## src/rtl/keypad_pkg.sv

```systemverilog
// Shared key codes, operator and display encodings
// for the calculator keypad entry controller.
package keypad_pkg;

  localparam logic [3:0] KEY_0   = 4'h0;
  localparam logic [3:0] KEY_1   = 4'h1;
  localparam logic [3:0] KEY_2   = 4'h2;
  localparam logic [3:0] KEY_3   = 4'h3;
  localparam logic [3:0] KEY_4   = 4'h4;
  localparam logic [3:0] KEY_5   = 4'h5;
  localparam logic [3:0] KEY_6   = 4'h6;
  localparam logic [3:0] KEY_7   = 4'h7;
  localparam logic [3:0] KEY_8   = 4'h8;
  localparam logic [3:0] KEY_9   = 4'h9;
  localparam logic [3:0] KEY_ADD = 4'hA;
  localparam logic [3:0] KEY_SUB = 4'hB;
  localparam logic [3:0] KEY_MUL = 4'hC;
  localparam logic [3:0] KEY_DIV = 4'hD;
  localparam logic [3:0] KEY_EQ  = 4'hE;
  localparam logic [3:0] KEY_CLR = 4'hF;

  typedef enum logic [1:0] {
    OP_ADD = 2'b00,
    OP_SUB = 2'b01,
    OP_MUL = 2'b10,
    OP_DIV = 2'b11
  } op_e;

  typedef enum logic [1:0] {
    ENTER_A,
    ENTER_B,
    WAIT_CALC,
    SHOW_RESULT
  } state_e;

  typedef enum logic [1:0] {
    DISP_A   = 2'b00,
    DISP_B   = 2'b01,
    DISP_RES = 2'b10
  } disp_e;

  function automatic logic is_digit(logic [3:0] k);
    return k <= KEY_9;
  endfunction

  function automatic logic is_opkey(logic [3:0] k);
    return (k >= KEY_ADD) && (k <= KEY_DIV);
  endfunction

  function automatic op_e key_to_op(logic [3:0] k);
    return op_e'(2'(k - KEY_ADD));
  endfunction

endpackage

```

## src/rtl/keypad_entry_ctrl_debounce.sv

```systemverilog
// Synchronizes and debounces the raw keypad code/press
// flag into a single one-cycle event per key press.
module key_debounce #(
  parameter int DEBOUNCE_CYCLES = 2_000_000
) (
  input  logic       clk,
  input  logic       rst_n,
  input  logic [3:0] i_key_code,
  input  logic       i_key_valid,
  output logic       o_key_evt,
  output logic [3:0] o_key_code
);

  localparam int CW = $clog2(DEBOUNCE_CYCLES) + 1;
  localparam logic [CW-1:0] TOP = CW'(DEBOUNCE_CYCLES - 1);

  logic [4:0]    r_s1;
  logic [4:0]    r_s2;
  logic [CW-1:0] r_cnt;
  logic          r_armed;
  logic          w_valid;
  logic          w_stable;
  logic          w_evt;

  assign w_valid    = r_s2[4];
  assign w_stable   = (r_cnt == TOP);
  assign w_evt      = w_valid & r_armed & w_stable;
  assign o_key_evt  = w_evt;
  assign o_key_code = r_s2[3:0];

  // two-flop synchronizer on {valid, code}
  always_ff @(posedge clk or negedge rst_n) begin
    if (!rst_n) begin
      r_s1 <= '0;
      r_s2 <= '0;
    end else begin
      r_s1 <= {i_key_valid, i_key_code};
      r_s2 <= r_s1;
    end
  end

  // stability counter, restarts on any change, saturates
  always_ff @(posedge clk or negedge rst_n) begin
    if (!rst_n) begin
      r_cnt <= '0;
    end else if (r_s1 != r_s2) begin
      r_cnt <= '0;
    end else if (!w_stable) begin
      r_cnt <= r_cnt + 1'b1;
    end
  end

  // one event per press; re-arm after a stable release
  always_ff @(posedge clk or negedge rst_n) begin
    if (!rst_n) begin
      r_armed <= 1'b1;
    end else if (w_evt) begin
      r_armed <= 1'b0;
    end else if (!w_valid && w_stable) begin
      r_armed <= 1'b1;
    end
  end

endmodule

```

## src/rtl/keypad_entry_ctrl.sv

```systemverilog
// Keypad entry sequencer: operand/operator assembly and
// start/done handshake with the arithmetic unit.
module keypad_entry_ctrl
  import keypad_pkg::*;
#(
  parameter int DEBOUNCE_CYCLES = 2_000_000,
  parameter int DIGITS          = 4
) (
  input  logic                clk,
  input  logic                rst_n,
  input  logic [3:0]          key_code,
  input  logic                key_valid,
  input  logic [4*DIGITS-1:0] result,
  input  logic                calc_done,
  output logic [4*DIGITS-1:0] operand_a,
  output logic [4*DIGITS-1:0] operand_b,
  output logic [1:0]          op,
  output logic                calc_start,
  output logic [1:0]          display_sel
);

  localparam int W  = 4 * DIGITS;
  localparam int NW = $clog2(DIGITS + 1);
  localparam logic [NW-1:0] FULL = NW'(DIGITS);

  logic         w_evt;
  logic [3:0]   w_code;
  logic         w_dig;
  logic         w_opk;
  logic         w_eq;
  logic         w_clr;

  state_e       r_state;
  logic [W-1:0] r_a;
  logic [W-1:0] r_b;
  logic [W-1:0] r_res;
  logic [NW-1:0] r_na;
  logic [NW-1:0] r_nb;
  op_e          r_op;
  logic         r_start;
  disp_e        r_disp;

  key_debounce #(
    .DEBOUNCE_CYCLES(DEBOUNCE_CYCLES)
  ) u_db (
    .clk        (clk),
    .rst_n      (rst_n),
    .i_key_code (key_code),
    .i_key_valid(key_valid),
    .o_key_evt  (w_evt),
    .o_key_code (w_code)
  );

  assign w_dig = is_digit(w_code);
  assign w_opk = is_opkey(w_code);
  assign w_eq  = (w_code == KEY_EQ);
  assign w_clr = (w_code == KEY_CLR);

  assign operand_a   = r_a;
  assign operand_b   = r_b;
  assign op          = r_op;
  assign calc_start  = r_start;
  assign display_sel = r_disp;

  // entry FSM with operands, counts and result latch
  always_ff @(posedge clk or negedge rst_n) begin
    if (!rst_n) begin
      r_state <= ENTER_A;
      r_a     <= '0;
      r_b     <= '0;
      r_res   <= '0;
      r_na    <= '0;
      r_nb    <= '0;
      r_op    <= OP_ADD;
      r_start <= 1'b0;
      r_disp  <= DISP_A;
    end else begin
      r_start <= 1'b0;
      unique case (r_state)
        ENTER_A: begin
          if (w_evt) begin
            unique case (1'b1)
              w_dig: begin
                if (r_na < FULL) begin
                  r_a  <= {r_a[W-5:0], w_code};
                  r_na <= r_na + 1'b1;
                end
              end
              w_opk: begin
                r_op    <= key_to_op(w_code);
                r_b     <= '0;
                r_nb    <= '0;
                r_state <= ENTER_B;
                r_disp  <= DISP_B;
              end
              w_clr: begin
                r_a     <= '0;
                r_b     <= '0;
                r_na    <= '0;
                r_nb    <= '0;
                r_op    <= OP_ADD;
                r_state <= ENTER_A;
                r_disp  <= DISP_A;
              end
              default: ;
            endcase
          end
        end
        ENTER_B: begin
          if (w_evt) begin
            unique case (1'b1)
              w_dig: begin
                if (r_nb < FULL) begin
                  r_b  <= {r_b[W-5:0], w_code};
                  r_nb <= r_nb + 1'b1;
                end
              end
              w_opk: r_op <= key_to_op(w_code);
              w_eq: begin
                if (r_nb != '0) begin
                  r_start <= 1'b1;
                  r_state <= WAIT_CALC;
                  r_disp  <= DISP_RES;
                end
              end
              w_clr: begin
                r_a     <= '0;
                r_b     <= '0;
                r_na    <= '0;
                r_nb    <= '0;
                r_op    <= OP_ADD;
                r_state <= ENTER_A;
                r_disp  <= DISP_A;
              end
              default: ;
            endcase
          end
        end
        WAIT_CALC: begin
          if (calc_done) begin
            r_res   <= result;
            r_state <= SHOW_RESULT;
          end
        end
        SHOW_RESULT: begin
          if (w_evt) begin
            unique case (1'b1)
              w_dig: begin
                r_a     <= {{(W-4){1'b0}}, w_code};
                r_b     <= '0;
                r_na    <= NW'(1);
                r_nb    <= '0;
                r_state <= ENTER_A;
                r_disp  <= DISP_A;
              end
              w_opk: begin
                r_a     <= r_res;
                r_na    <= FULL;
                r_op    <= key_to_op(w_code);
                r_b     <= '0;
                r_nb    <= '0;
                r_state <= ENTER_B;
                r_disp  <= DISP_B;
              end
              w_clr: begin
                r_a     <= '0;
                r_b     <= '0;
                r_na    <= '0;
                r_nb    <= '0;
                r_op    <= OP_ADD;
                r_state <= ENTER_A;
                r_disp  <= DISP_A;
              end
              default: ;
            endcase
          end
        end
        default: r_state <= ENTER_A;
      endcase
    end
  end

endmodule

```

## config.mk

```make
export PLATFORM = asap7
export DESIGN_NAME = keypad_entry_ctrl
export DESIGN_NICKNAME = d
export VERILOG_FILES = /design/src/rtl/keypad_pkg.sv /design/src/rtl/keypad_entry_ctrl_debounce.sv /design/src/rtl/keypad_entry_ctrl.sv
export SDC_FILE = /design/constraint.sdc
export NUM_CORES = 1
export LEC_CHECK = 0
export BUFFER_PORTS_ARGS = -buffer_cell BUFx4_ASAP7_75t_R
export CAP_MARGIN = 20
export CORE_ASPECT_RATIO = 1.75
export CORE_MARGIN = 2
export CORE_UTILIZATION = 63
export CORNER = TC
export CTS_CLUSTER_SIZE = 14
export DETAILED_ROUTE_END_ITERATION = 16
export HOLD_SLACK_MARGIN = 2.0
export MAX_ROUTING_LAYER = M5
export PLACE_DENSITY = 0.86
export SLEW_MARGIN = 10
export SYNTH_ARGS = -nofsm -noshare
export SYNTH_HDL_FRONTEND = slang
export SYNTH_HIERARCHICAL = 1
export SYNTH_MINIMUM_KEEP_SIZE = 0
export SYNTH_SLANG_ARGS = --single-unit
```

## constraint.sdc

```tcl
# times in ps, capacitances in fF
create_clock -name clk -period 995 [get_ports clk]
set_input_delay 199 -clock clk [delete_from_list [all_inputs] [get_ports clk]]
set_output_delay 199 -clock clk [all_outputs]
set_load 2 [all_outputs]
```

==> results.py <==
metrics = {
    "logic_synthesis": {
        "synth_top_area_share": 0.5145,
        "netlist_instances": 451,
        "yosys.area.top_type": "DFFASRHQNx1",
        "yosysMostFrequentCell": "DFFASRHQNx1",
        "synthFlopType": "DFFASRHQNx1",
        "yosys_warnings": 33,
        "ys_top_cells_by_area": "DFFASRHQNx1 (51%), OAI22x1 (5.9%), NAND2x1 (4.7%), INVx1 (4.1%), OA21x2 (3.5%)",
        "netlist_top_cells_count": "DFFASRHQNx1 (94), INVx1 (65), NAND2x1 (37)",
        "synth_seq_cells": 94,
        "async_flop_share": 1.000,
        "synth_cell_types": 38,
        "ys_seq_area_frac": 0.5145,
        "avgSynthCellArea_um2": 0.1536,
        "syn-cell-area_um2": 69.26,
    },
    "power_and_ir_drop": {
        "power_leakage_uw": 0.06129,
        "netSwitchingFraction": 0.2985,
        "switchingPower_uw": 45.78,
        "combPwrFrac": 0.086,
        "power_density_mw_per_mm2": 1878,
        "p_clk_frac": 0.455,
        "pwr-share-seq": 0.459,
        "cell_internal_pwr_uw": 107.5,
        "irDropWorstVdd_mv": 0.8430,
    },
    "finish": {
        "drive_gt1_frac": 0.2399,
        "nFillCells": 515,
        "diodes": 0,
        "synthToLayoutAreaGrowth_pct": 17.94,
        "layout.nets": 611,
    },
    "worst_setup_path": {
        "cp-end-kind": "flop",
        "path_class": "flop to flop",
        "cp-start-kind": "flop",
        "arrival_ps": 566,
        "cp.required_ps": 1040,
        "path_max_fanout": 18,
    },
    "cts": {
        "clk_latency_ps": 65,
        "ctsResizeCount": 0,
        "ctsHoldBuffers": 0,
        "postCtsSetupRepairBufs": 0,
        "clkSinkCount": 94,
        "cts_buffers": 9,
        "cts_root_buffer": "BUFx4",
        "clock_path_buffers": 2,
        "cts.reportedPaths.clkPinSlew_ps": 28,
        "cts_tree": "done",
        "htreeDepth": 3,
    },
    "timing": {
        "drv_slew": 0,
        "tns_ps": 0,
        "setup_slack_ps": 474.4,
        "relSlewSlack": 0.4064,
        "finClkSkew_ps": 4.645,
        "timing.fmax_mhz": 1921,
        "fin_crit_sh": 0.5232,
        "hold_viol": 0,
        "setup_viol": 0,
        "period_needed_ps": 520.6,
        "whs_ps": 53.92,
        "rsz0062_at_grt": "no",
        "worst_pin_slew_ps": 190.0,
    },
    "floorplanning": {
        "rows": 50,
        "start_util": 0.6552,
        "die_w_um": 11.93,
        "dieArea_um2": 213.1,
        "boundaryPins": 61,
        "fp.dieH_um": 17.87,
        "core_um2": 105.7,
    },
    "placed_design": {
        "port_buffers": 60,
        "gp_congestion": 0.5868,
        "post-dp-hpwl_um": 956,
        "pre_cts_slack_ps": 480.7,
    },
    "global_routing": {
        "grtUsageTotal": 0.09435,
        "grt_max_degree": 50,
        "grt_overflow_total": 0,
        "grt_pass1_vias": 4262,
        "grt_pass1_wl_um": 2022,
    },
    "detailed_routing": {
        "ant_nets": 0,
        "drc": 0,
        "vias": 4506,
        "vias_per_cell": 6.512,
        "wl_per_cell_um": 1.814,
        "drt_pass1_iterations": 4,
        "routed_wl_um": 1255,
        "drt_iter0_drc": 85,
    },
    "outcome": {
        "status": "complete, no violations",
    },
    "flow_run": {
        "drv_cap": 0,
    },
    "worst_hold_path": {
        "hold_path.class": "flop to flop",
    },
}
-- state kept, by name, summed over array words and instances, names as in the netlist --
signal,cells
calc_start,1
u_db/r_s2,5
r_nb,3
op,2
operand_a,16
r_res,16
u_db/r_cnt,22
display_sel,2
u_db/r_armed,1
r_state,2
r_na,3
u_db/r_s1,5
operand_b,16
-- cell type report --
class                   count  area (um2)  area share
clock inverters             3      0.2770    0.003392
inverters                  65       2.843     0.03481
repair buffers             63       6.386     0.07819
flip-flops and latches     94       35.63      0.4363
clock buffers              13       1.677     0.02053
multi-input cells         260       27.83      0.3408
well taps                 100       2.916     0.03570
tie cells                  94       4.112     0.05034
-- power groups by stage --
stage / Clock, uW / Combinational, uW / Sequential, uW
after floorplan: 0 / 8.42 / 72.7
after global placement: 0 / 12.9 / 72.7
after detailed placement: 0 / 13.0 / 72.8
after CTS: 70.2 / 13.1 / 70.4
after global routing: 73.6 / 13.9 / 70.4
final: 69.8 / 13.2 / 70.4
-- per-layer routing --
layer | track usage | routed length [um] | share of wire
M7 | - | 0 | 0
M6 | - | 0 | 0
M5 | 0.01931 | 33 | 0.026
M4 | 0.02087 | 96 | 0.076
M3 | 0.1706 | 729 | 0.58
M2 | 0.1359 | 395 | 0.31
-- critical path: stages (launching register included) --
cell	delay (ps)
DFFASRHQNx1	84
OR4x2	64
OR3x1	46
OR4x1	56
OR3x1	35
INVx1	16
OAI21x1	18
OR4x1	107
OR4x1	58
OAI21x1	10
-- path summary, 6_finish.rpt --
kind	startpoint	endpoint	slack, ps	depth (start not counted)
worst max-delay path	u_db/r_cnt[0]$_DFFE_PN0P_	r_nb[2]$_DFFE_PN0P_	474	9
worst min register to register	u_db/r_s1[3]$_DFF_PN0_	u_db/r_s2[3]$_DFF_PN0_	54	1
min in group asynchronous	rst_n	operand_a[13]$_DFFE_PN0P_	144	1
worst min-delay path	u_db/r_s1[3]$_DFF_PN0_	u_db/r_s2[3]$_DFF_PN0_	54	1
max in group asynchronous	rst_n	u_db/r_armed$_DFFE_PN1P_	688	2
worst max register to register	u_db/r_cnt[0]$_DFFE_PN0P_	r_nb[2]$_DFFE_PN0P_	474	9
-- logic make-up after synthesis --
| logic type | count (synthesis) | share of synthesized area |
|---|---|---|
| AND/OR/NAND/NOR | 138 | 0.1874 |
| AO/OA/AOI/OAI | 113 | 0.1935 |
| buffers and inverters | 95 | 0.08232 |
| flip-flops | 94 | 0.5145 |
| XOR/XNOR | 9 | 0.02105 |
| other | 2 | 0.001263 |
-- layout by cell type, fill, tap and decap left out, drive strengths merged --
| master | netlist | final |
|---|---|---|
| DFFASRHQN | 94 | 94 |
| TIEHI | 2 | 94 |
| BUF | 30 | 76 |
| INV | 65 | 68 |
| NAND2 | 37 | 37 |
| OAI22 | 28 | 28 |
| OA21 | 24 | 24 |
| AO21 | 24 | 24 |
| NOR2 | 23 | 23 |
| AND3 | 17 | 17 |
| OR4 | 14 | 14 |
| OAI21 | 13 | 13 |
| OR3 | 12 | 12 |
| AND2 | 12 | 12 |
| OR2 | 10 | 10 |
| AOI21 | 9 | 9 |
| XNOR2 | 6 | 6 |
| AO32 | 5 | 5 |
| AND5 | 4 | 4 |
| OA211 | 4 | 4 |
| AND4 | 3 | 3 |
| XOR2 | 3 | 3 |
| NAND3 | 2 | 2 |
| AO31 | 2 | 2 |
| AOI211 | 2 | 2 |
| OR5 | 2 | 2 |
| NOR3 | 2 | 2 |
| AOI221 | 1 | 1 |
| AO22 | 1 | 1 |
-- per-stage QoR --
stage	total power (uW)	instance area (um2)	utilization	instances
floorplan	81.12	73.28	-	543
global placement	85.61	79.72	0.7542	676
detailed placement	85.82	79.72	0.7542	676
CTS	153.6	81.68	0.7727	692
global route	158.0	81.68	0.7727	692
finish	153.4	81.68	0.7727	692
Note: power is estimated with default switching activity, not from simulation.
